==> config.mk <==
export PLATFORM = ihp-sg13g2
export DESIGN_NAME = timer_set_datapath
export DESIGN_NICKNAME = d
export VERILOG_FILES = /design/src/rtl/timer_set_pkg.sv /design/src/rtl/timer_key_entry.sv /design/src/rtl/timer_set_datapath.sv
export SDC_FILE = /design/constraint.sdc
export NUM_CORES = 1
export LEC_CHECK = 0
export BUFFER_PORTS_ARGS = -buffer_cell sg13g2_buf_2
export CAP_MARGIN = 20
export CORE_ASPECT_RATIO = 0.8
export CORE_MARGIN = 18
export CORE_UTILIZATION = 56
export DETAILED_ROUTE_END_ITERATION = 10
export GPL_ROUTABILITY_DRIVEN = 0
export GPL_TIMING_DRIVEN = 0
export PLACE_DENSITY = 0.78
export SLEW_MARGIN = 10
export SYNTH_ARGS = -nofsm -noshare
export SYNTH_HDL_FRONTEND = slang
export SYNTH_SLANG_ARGS = --single-unit
==> constraint.sdc <==
create_clock -name clk -period 2.4 [get_ports clk]
set_input_delay 0.36 -clock clk [delete_from_list [all_inputs] [get_ports clk]]
set_output_delay 0.36 -clock clk [all_outputs]
set_load 0.03 [all_outputs]
==> src/rtl/timer_set_pkg.sv <==
// Shared constants and BCD helpers for the timer-set datapath.
package timer_set_pkg;

  localparam int DEFAULT_TW      = 10;
  localparam int DEFAULT_MAX_MIN = 15;
  localparam int DEFAULT_MAX_SEC = 59;

  // Display select codes
  localparam logic [1:0] DISP_ENTRY = 2'b00;
  localparam logic [1:0] DISP_A     = 2'b01;
  localparam logic [1:0] DISP_B     = 2'b10;
  localparam logic [1:0] DISP_T     = 2'b11;

  // Keypad entry limits
  localparam logic [3:0] KEY_MAX_DIGIT = 4'd9;
  localparam logic [1:0] ENTRY_DIGITS  = 2'd2;

  // Two packed BCD digits to binary (0..99)
  function automatic logic [6:0] bcd2_to_bin(input logic [7:0] bcd);
    return ({3'b000, bcd[7:4]} * 7'd10) + {3'b000, bcd[3:0]};
  endfunction

  // Binary to two packed BCD digits; meaningful only for values up to 99
  function automatic logic [7:0] bin_to_bcd2(input logic [6:0] v);
    return {4'(v / 7'd10), 4'(v % 7'd10)};
  endfunction

endpackage

==> src/rtl/timer_key_entry.sv <==
// Two-digit keypad entry register with digit counter, ack pulse and t decode.
module timer_key_entry
  import timer_set_pkg::*;
(
  input  logic       clk,
  input  logic       rst_n,
  input  logic       key_valid,
  input  logic [3:0] key_code,
  input  logic       Kc,
  input  logic       Er,
  output logic [7:0] entry,
  output logic       key_ack,
  output logic       t
);

  logic [7:0] entry_reg;
  logic [1:0] kcnt_reg;
  logic       entry_en_reg;
  logic       key_ack_reg;
  logic       accept;

  // A same-cycle clear (Kc or Er) wins over a key, which is then lost
  assign accept = key_valid && (key_code <= KEY_MAX_DIGIT) && entry_en_reg && !Kc && !Er;

  // Entry shift register, digit count and enable; entry opens only after a clear
  always_ff @(posedge clk) begin
    if (!rst_n) begin
      entry_reg    <= 8'h00;
      kcnt_reg     <= 2'd0;
      entry_en_reg <= 1'b0;
      key_ack_reg  <= 1'b0;
    end else begin
      key_ack_reg <= accept;
      if (Kc || Er) begin
        entry_reg    <= 8'h00;
        kcnt_reg     <= 2'd0;
        entry_en_reg <= 1'b1;
      end else if (accept) begin
        entry_reg <= {entry_reg[3:0], key_code};
        kcnt_reg  <= kcnt_reg + 2'd1;
        // Second digit closes the entry so kcnt saturates at 2
        if (kcnt_reg == ENTRY_DIGITS - 2'd1) begin
          entry_en_reg <= 1'b0;
        end
      end
    end
  end

  assign entry   = entry_reg;
  assign key_ack = key_ack_reg;
  assign t       = (kcnt_reg == ENTRY_DIGITS);

endmodule

==> src/rtl/timer_set_datapath.sv <==
// Timer-set datapath: minutes/seconds registers, total-seconds result and display mux.
module timer_set_datapath
  import timer_set_pkg::*;
#(
  parameter int TW      = DEFAULT_TW,
  parameter int MAX_MIN = DEFAULT_MAX_MIN,
  parameter int MAX_SEC = DEFAULT_MAX_SEC
) (
  input  logic          clk,
  input  logic          rst_n,
  input  logic          key_valid,
  input  logic [3:0]    key_code,
  output logic          key_ack,
  input  logic [1:0]    s,
  input  logic          Kc,
  input  logic          La,
  input  logic          Lb,
  input  logic          Ea,
  input  logic          Lr,
  input  logic          Er,
  output logic          t,
  output logic          k7,
  output logic [TW-1:0] T,
  output logic [7:0]    disp
);

  localparam logic [6:0] MAX_MIN_L = 7'(MAX_MIN);
  localparam logic [6:0] MAX_SEC_L = 7'(MAX_SEC);

  logic [7:0]    entry;
  logic [6:0]    entry_bin;
  logic [6:0]    a_reg;
  logic [6:0]    b_reg;
  logic [TW-1:0] r_reg;
  logic [TW-1:0] t_total_reg;
  logic          k7_reg;
  logic [12:0]   sum_full;
  logic          valid;
  logic [6:0]    t_mod;
  logic          unused_r;

  timer_key_entry u_key_entry (
    .clk       (clk),
    .rst_n     (rst_n),
    .key_valid (key_valid),
    .key_code  (key_code),
    .Kc        (Kc),
    .Er        (Er),
    .entry     (entry),
    .key_ack   (key_ack),
    .t         (t)
  );

  assign entry_bin = bcd2_to_bin(entry);

  // A*60 + B without a multiplier: 64A - 4A + B
  assign sum_full = ({6'b0, a_reg} << 6) - ({6'b0, a_reg} << 2) + {6'b0, b_reg};
  assign valid    = (a_reg <= MAX_MIN_L) && (b_reg <= MAX_SEC_L);

  // Operand, result and commit registers; Lr recomputes from A/B so Ea+Lr is consistent
  always_ff @(posedge clk) begin
    if (!rst_n) begin
      a_reg       <= 7'd0;
      b_reg       <= 7'd0;
      r_reg       <= '0;
      t_total_reg <= '0;
      k7_reg      <= 1'b0;
    end else begin
      if (La) a_reg <= entry_bin;
      if (Lb) b_reg <= entry_bin;
      if (Ea) r_reg <= TW'(sum_full);
      if (Lr) begin
        k7_reg <= valid;
        if (valid) t_total_reg <= TW'(sum_full);
      end else if (Kc) begin
        k7_reg <= 1'b0;
      end
    end
  end

  // R mirrors the controller's evaluate step and has no port of its own
  assign unused_r = ^r_reg;

  assign t_mod = 7'(t_total_reg % TW'(100));

  // Display source select
  always_comb begin
    disp = entry;
    case (s)
      DISP_ENTRY: disp = entry;
      DISP_A:     disp = bin_to_bcd2(a_reg);
      DISP_B:     disp = bin_to_bcd2(b_reg);
      DISP_T:     disp = bin_to_bcd2(t_mod);
      default:    disp = entry;
    endcase
  end

  assign k7 = k7_reg;
  assign T  = t_total_reg;

endmodule

Yosys cells after proc, flatten, opt, wreduce, memory -nomap -nowiden
Index checks and enable logic that the tools add are counted.
Widths: inputs -> output; s select.
{"block": "totals", "output_inout_bits": 21, "inputBits": 15, "regBits": 37}
{"block": "op_classes", "eq_ne": 5, "n_div": 7, "n_reduce_logical": 15, "n_addsub": 4, "order_cmp": 3, "n_mux": 6, "bitwise": 1, "n_mul": 1}
{"operator": "$pmux 8 s4", "count": 1}
{"operator": "$div 7x4->7 const B", "count": 3}
{"operator": "$mod 7x4->7 const B", "count": 3}
{"operator": "$add 10x7->10", "count": 1}
{"operator": "$mod 10x7->10 const B", "count": 1}
{"operator": "$sub 10x9->10", "count": 1}
{"operator": "$add 7x4->7", "count": 1}
{"operator": "$le 7x4->1 const B", "count": 1}
{"operator": "$le 7x6->1 const B", "count": 1}
{"operator": "$eq 2x2->1 const B", "count": 3}
{"operator": "$mul 4x3->6 const B", "count": 1}
{"operator": "$reduce_bool 2->1", "count": 3}
{"operator": "$logic_and 1x1->1", "count": 5}
{"operator": "$mux 1", "count": 5}
{"operator": "$eq 2x1->1 const B", "count": 2}
{"operator": "$le 4x4->1 const B", "count": 1}
{"operator": "$reduce_and 2->1", "count": 2}
{"operator": "$add 2x1->2 const B", "count": 1}
{"operator": "$logic_not 1->1", "count": 2}
{"operator": "$logic_not 2->1", "count": 1}
{"operator": "$reduce_or 2->1", "count": 1}
{"operator": "$logic_or 1x1->1", "count": 1}
{"operator": "$not 1->1", "count": 1}

Depth between registers and ports, before layout
Gate-level depths: netlist of run 1.
{"block": "depth", "ltp_word": 7, "mapped_depth": 19, "depth_no_buf": 13}

Modules after synthesis
Synthesis of run 1 repeated with hierarchy kept, for this count alone.
{"block": "unflattened", "cells_unflattened": 579, "hier_area_um2": 7411.5}
{"module": "timer_set_datapath", "area_per_inst_um2": 6433.6, "cells_per_inst": 524, "n_inst": 1}
{"module": "timer_key_entry", "area_per_inst_um2": 978.0, "cells_per_inst": 55, "n_inst": 1}

Worst setup path after synthesis of run 1
No wires, ideal clock.
{"block": "synth_path", "path_type": "register -> output", "start": "register t_total_reg[5] (netlist: T[5])", "end": "output disp[3]", "slack_ps": -332, "path_stages_with_launch": 19, "arrival_ps": 2372, "n_path_buf": 5, "required_time_ps": 2040, "path_cell_list": "dfrbpq_1 > buf_8 > or2_1 > buf_4 > a21o_1 > nand4_1 > a221oi_1 > a21o_1 > nor3_2 > mux2_2 > and3_1 > buf_8 > and2_2 > buf_8 > buf_16 > a22oi_1 > o21ai_1 > a21oi_1 > a221oi_1"}
{"block": "synth_between", "elab_chain_len": 3}
{"item": "start: declaration", "line_no": "timer_set_datapath.sv:35", "rtl": "logic [TW-1:0] t_total_reg;"}
{"item": "start signal: assignment", "line_no": "timer_set_datapath.sv:74", "rtl": "if (valid) t_total_reg <= TW'(sum_full);"}
{"item": "$mod 10x7->10", "line_no": "timer_set_datapath.sv:84", "rtl": "assign t_mod = 7'(t_total_reg % TW'(100));"}
{"item": "$mod 7x4->7", "line_no": "timer_set_pkg.sv:25", "rtl": "return {4'(v / 7'd10), 4'(v % 7'd10)};"}
{"item": "$pmux 8 s4", "line_no": "timer_set_datapath.sv:89", "rtl": "case (s)"}
{"item": "end: declaration", "line_no": "timer_set_datapath.sv:24", "rtl": "output logic [7:0] disp"}
No other way between the ends.

Final worst setup path of run 1
{"block": "layout_path", "start": "register t_total_reg[7] (netlist: T[7])", "end": "output disp[2]"}
Same word-level chain as after synthesis.

==> impl_results.md, run 1 <==
- H-tree levels: 3
- Critical path's largest stage delay: 0.25 ns
- P_int: 1.32 mW
- Net Sw Frac: 27.9%
- Area fraction of the dominant cell type after synthesis: 25.6%
- Crit path launch: T[7]$_SDFFE_PN0P_
- Clock power share: 17.0%
- Cells after DPL: 668
- Tap Count: 0
- Hpwl dp: 12700 µm
- Slowest-stage cell, CP: dfrbpq_2
- Die X: 162 µm
- Crit end category: output port
- Core ar.: 0.0123 mm²
- TritonCTS buffer count: 9
- Post-route DRC violation count: 0
- Final core occ: 75.6%
- Initial Util: 57.4%
- Total of max-cap violations: 0
- Place WS: -1.08 ns
- Mux cell area share after synthesis: 2.62%
- Clk Latency, worst-skew pair: 0.23 ns
- First-pass GRT wire length: 29100 µm
- DR vias/cell: 6.67
- Share of layout cells above drive strength 1: 19.0%
- Warnings from Yosys: 1
- DIE AREA: 0.0221 mm²
- Tmin final: 3.32 ns
- CTS sink cnt: 37
- Clock transition at path regs: 0.05 ns
- Fin crit share: 138%
- Most common cell after layout, fill and taps aside: buf_1
- Unrepaired setup endpoints after global routing: yes
- Worst Tran Pin Value: 0.307 ns
- Design Area, Final: 0.00930 mm²
- FF-to-FF Start: a_reg[0]$_SDFFE_PN0P_
- Distinct cells, synth: 41
- Syn avg cell area: 12.5 µm²
- Largest net degree at the start of global routing: 9
- Drt initial violations: 651
- Diodes inserted: 0
- Critical Path AT: 2.96 ns
- GRT Total Usage: 11.4%
- Total gr overflow: 0
- Fin worst setup slack: -0.921 ns
- Worst-path fanout max: 8
- Average wire per standard cell: 26.3 µm
- Min-delay worst type: flip-flop to flip-flop
- Compound-Gate Fraction of Synth Area: 21.0%
- Slew headroom: 87.8%
- Worst hold slack: 0.304 ns
- Highest clock rate: 301 MHz
- First-pass detailed-route iteration total: 7
- Worst Path Required: 2.04 ns
- Simple-gate share of the synthesized area: 33.5%
- Max-slew violations: 0
- Failing checks: negative setup slack
- Vias in the first global route: 4549
- Logic pwr share: 35.9%
- Hold path start: k7$_SDFFE_PN0P_
- Sequential share of power: 47.2%
- Seq/Total Area, Yosys: 25.6%
- Clock tree buffer depth: 2
- Power Density: 197 mW/mm²
- Max FFs per register: 10
- Cells after synthesis: 565
- Metal2 WL: 9110 µm
- # nets final: 758
- Final hold vios: 0
- CTS tree: done
- Clk root buf: buf_4
- Main flop type after synthesis: dfrbpq_1
- Cell accounting for the most synthesized area: dfrbpq_1
- Crit path kind: flip-flop to output port
- Count of input and output buffers: 33
- Die height: 137 µm
- Largest cells by area after synthesis: dfrbpq_1 (26%), nor2_1 (7.2%), o21ai_1 (6.9%), a21oi_1 (6.3%), nand2_1 (5.2%)
- Max-fanout violation count: 0
- Routed Wire Length: 19700 µm
- Placed cell areas: 0.00795 mm²
- Num ports: 36
- Initial antenna violation count: 0
- Synthesized flop and latch total: 37
- Clock Skew: 0.00837 ns
- Syn Std Cell Area: 0.00707 mm²
- Power Total: 1.83 mW
- Layout area overhead: 31.6%
- Status: finished with violations
- Antenna Nets Post-Route: 0
- Xor/xnor share of the synthesized area: 5.75%
- Setup TNS Final: -5.73 ns
- Startpoint types: flip-flop
- Most frequent cells in the layout: buf_1 (110), nor2_1 (68), o21ai_1 (54)
- Row Count: 26
- Non-Filler Instances: 748
- Endpoints failing setup: 7
- Peak VDD IR: 2730 µV
- Metal4 WL: 2410 µm
- Via count: 4989
- Net Switching: 511 µW
- Leak: 264 nW
- Critical path cell sequence: buf_16 > buf_8 > o21ai_1 > and3_2 > a221oi_1 > buf_1 > buf_1 > a21oi_2 > or2_1 > nand2b_1 > mux2_2 > buf_1 > nand3_1 > buf_1 > nand2b_1 > buf_4 > nand3_1 > a21oi_1 > or4_1 > o21ai_1 > buf_2
- Cell mode on critical path: buf_1
- Largest family of logic cells by synthesized area: simple AND/OR/NAND/NOR gates
- WL Metal3: 8020 µm
worst paths after layout:
path / cells past startpoint / endpoint / slack, ns
worst min register to register: 2 / k7$_SDFFE_PN0P_ / 0.30
worst max-delay path: 21 / disp[2] / -0.92
worst min-delay path: 2 / k7$_SDFFE_PN0P_ / 0.30
worst max register to register: 15 / T[9]$_SDFFE_PN0P_ / 0.18
metal layers:
| layer | share of wire (%) | vias up | global-route usage [%] |
|---|---|---|---|
| Metal1 | - | 2296 | - |
| Metal2 | 46 | 2239 | 30.2 |
| Metal3 | 41 | 416 | 16.1 |
| Metal5 | 0.78 | - | 0 |
| Metal4 | 12 | 38 | 1.66 |
Yosys cell counts (7+ instances only):
master / number
nor2_1: 70
o21ai_1: 54
nand2_1: 51
a21oi_1: 49
dfrbpq_1: 37
buf_1: 31
nand3_1: 22
xnor2_1: 21
inv_1: 20
and2_1: 18
nor3_1: 17
nand2b_1: 16
nor2b_1: 16
a21o_1: 15
a221oi_1: 15
a22oi_1: 12
nand4_1: 11
buf_2: 10
or2_1: 10
nand3b_1: 8
buf_4: 7
mux2_1: 7
xor2_1: 7
power by group through the flow:
stage | Clock [mW] | Combinational [mW] | Sequential, mW
finish | 0.311 | 0.658 | 0.865
global route | 0.340 | 0.697 | 0.866
CTS | 0.312 | 0.596 | 0.864
detailed placement | 0 | 0.482 | 0.873
global placement | 0 | 0.456 | 0.872
floorplan | 0 | 0.355 | 0.879
worst max-delay path, delay by kind of cell (launching register included):
kind,cells,cell delay [ns]
buffers and inverters,8,0.94
AND/OR/NAND/NOR,7,0.82
AO/OA/AOI/OAI,5,0.54
flip-flops,1,0.25
multiplexers,1,0.18
what timing repair did:
item | 4_1_cts | 5_1_grt
endpoints found under the setup margin | 7 | 9
endpoints found under the hold margin | 0 | 0
hold buffers | 0 | 0
setup buffers | 56 | 14
resized for setup | 93 | 12
pin swaps | 51 | 27
kinds of logic after synthesis:
group / Yosys count
muxes: 9
xor gates and xnor gates: 28
buffers and inverters: 77
DFF: 37
other: 1
AOI/OAI and AO/OA: 146
and+or+nand+nor: 267
cell type report:
type	instances	area (µm²)
Fill cell	534	3010
Multi-Input combinational cell	450	4600
Sequential cell	37	1820
Clock inverter	3	16.3
Inverter	20	111
Tie cell	37	269
Timing Repair Buffer	135	1570
Buffer	53	755
Clock buffer	13	160
No activity file was read; power rests on OpenSTA's default activity.
==> inputs of run 2 (changes only) <==
--- a/config.mk
+++ b/config.mk
@@ -10,6 +10,7 @@
 export CORE_ASPECT_RATIO = 0.8
 export CORE_MARGIN = 18
 export CORE_UTILIZATION = 56
+export CTS_CLUSTER_DIAMETER = 50
 export DETAILED_ROUTE_END_ITERATION = 10
 export GPL_ROUTABILITY_DRIVEN = 0
 export GPL_TIMING_DRIVEN = 0
==> constraint.sdc (replaced) <==
create_clock -name clk -period 2.4 [get_ports clk]
set_input_delay 0.48 -clock clk [delete_from_list [all_inputs] [get_ports clk]]
set_output_delay 0.48 -clock clk [all_outputs]
set_load 0.03 [all_outputs]
==> impl_results.md, run 2 (synthesis gave the netlist of run 1 again) <==
- Routed Wire Length: 19400 µm
- Critical Path AT: 2.93 ns
- Total gr overflow: 0
- Most common cell after layout, fill and taps aside: buf_1
- Clock tree buffer depth: 2
- Share of layout cells above drive strength 1: 19.1%
- Diodes inserted: 0
- Tap Count: 0
- Tmin final: 3.41 ns
- Slowest-stage cell, CP: a221oi_1
- Highest clock rate: 293 MHz
- DR vias/cell: 6.58
- Initial antenna violation count: 0
- TritonCTS buffer count: 9
- Hpwl dp: 12600 µm
- Die height: 137 µm
- Startpoint types: flip-flop
- Crit end category: output port
- Power Total: 1.82 mW
- Clk root buf: buf_4
- Min-delay worst type: flip-flop to flip-flop
- Clock Skew: 0.0103 ns
- Layout area overhead: 31.9%
- Placed cell areas: 0.00795 mm²
- Fin worst setup slack: -1.01 ns
- Final hold vios: 0
- First-pass detailed-route iteration total: 5
- H-tree levels: 3
- Core ar.: 0.0123 mm²
- Worst Path Required: 1.92 ns
- Place WS: -1.22 ns
- Largest net degree at the start of global routing: 9
- Crit path kind: flip-flop to output port
- Clk Latency, worst-skew pair: 0.23 ns
- Most frequent cells in the layout: buf_1 (106), nor2_1 (69), o21ai_1 (54)
- CTS tree: done
- Count of input and output buffers: 33
- Num ports: 36
- Total of max-cap violations: 0
- Max FFs per register: 10
- Power Density: 195 mW/mm²
- Unrepaired setup endpoints after global routing: yes
- # nets final: 762
- Antenna Nets Post-Route: 0
- First-pass GRT wire length: 28600 µm
- Status: finished with violations
- Critical path's largest stage delay: 0.24 ns
- Endpoints failing setup: 7
- Die X: 162 µm
- Design Area, Final: 0.00933 mm²
- Critical path cell sequence: buf_8 > buf_16 > nand2b_1 > nand3_1 > nand4_1 > a221oi_1 > a21o_1 > nor3_2 > buf_2 > buf_1 > o21ai_1 > nand4_1 > buf_2 > buf_2 > a21o_1 > nand4_1 > nand4_1 > or4_1 > o21ai_1 > buf_2
- Post-route DRC violation count: 0
- Peak VDD IR: 4610 µV
- Max-fanout violation count: 0
- Vias in the first global route: 4524
- Drt initial violations: 533
- Leak: 265 nW
- Initial Util: 57.4%
- Average wire per standard cell: 25.8 µm
- Clock transition at path regs: 0.05 ns
- Fin crit share: 142%
- Row Count: 26
- CTS sink cnt: 37
- CTS Hold Bufs: 0
- Worst Tran Pin Value: 0.382 ns
- GRT Total Usage: 11.2%
- DIE AREA: 0.0221 mm²
- Worst-path fanout max: 8
- Setup TNS Final: -6.25 ns
- Max-slew violations: 0
- Failing checks: negative setup slack
- Slew headroom: 84.8%
- Via count: 4949
run 2: where the power goes:
part	internal (mW)	total, mW	switching, mW
clock network	0.160	0.312	0.152
registers	0.854	0.864	0.0106
logic	0.300	0.641	0.341
total	1.31	1.82	0.504
run 2: final cells by class:
cell class | instances | area (µm²)
fill | 538 | 2980
tie | 37 | 269
inverter | 20 | 112
multi-input combinational | 450 | 4560
buffer | 54 | 778
clock inverter | 3 | 16.3
timing repair buffer | 138 | 1610
sequential | 37 | 1820
clock buffer | 13 | 160
run 2: timing repair:
action / in CTS / in global routing
endpoints found under the setup margin: 7 / 9
setup buffers: 51 / 21
resized for setup: 84 / 20
pin swaps: 45 / 30
run 2: per-stage QoR:
step	utilization [%]	std cells	hold slack (ns)
3_3_place_gp	62.6	634	0.292
4_1_cts	73.0	731	0.315
3_5_place_dp	64.6	668	0.301
2_1_floorplan	-	601	0.283
6_report	75.8	752	0.310
5_1_grt	75.8	752	0.337
run 2: critical path, delay by kind of cell (launching register included):
| family | cells | cell delay [ns] |
|---|---|---|
| AOI/OAI and AO/OA | 5 | 0.79 |
| buffers and inverters | 7 | 0.69 |
| DFF | 1 | 0.21 |
| and+or+nand+nor | 8 | 1.01 |
run 2: worst paths after layout:
path	startpoint	end	slack (ns)	cells past startpoint
min	k7$_SDFFE_PN0P_	k7$_SDFFE_PN0P_	0.31	2
max	T[8]$_SDFFE_PN0P_	disp[2]	-1.01	20
min reg2reg	k7$_SDFFE_PN0P_	k7$_SDFFE_PN0P_	0.31	2
max reg2reg	a_reg[0]$_SDFFE_PN0P_	T[9]$_SDFFE_PN0P_	0.28	15
run 2: metal layers:
metal	vias to the layer above	routed length, µm	track usage (%)
Metal1	2301	-	-
Metal2	2226	9010	28.8
Metal3	416	8030	16.6
Metal4	6	2300	1.40
Metal5	-	35	0
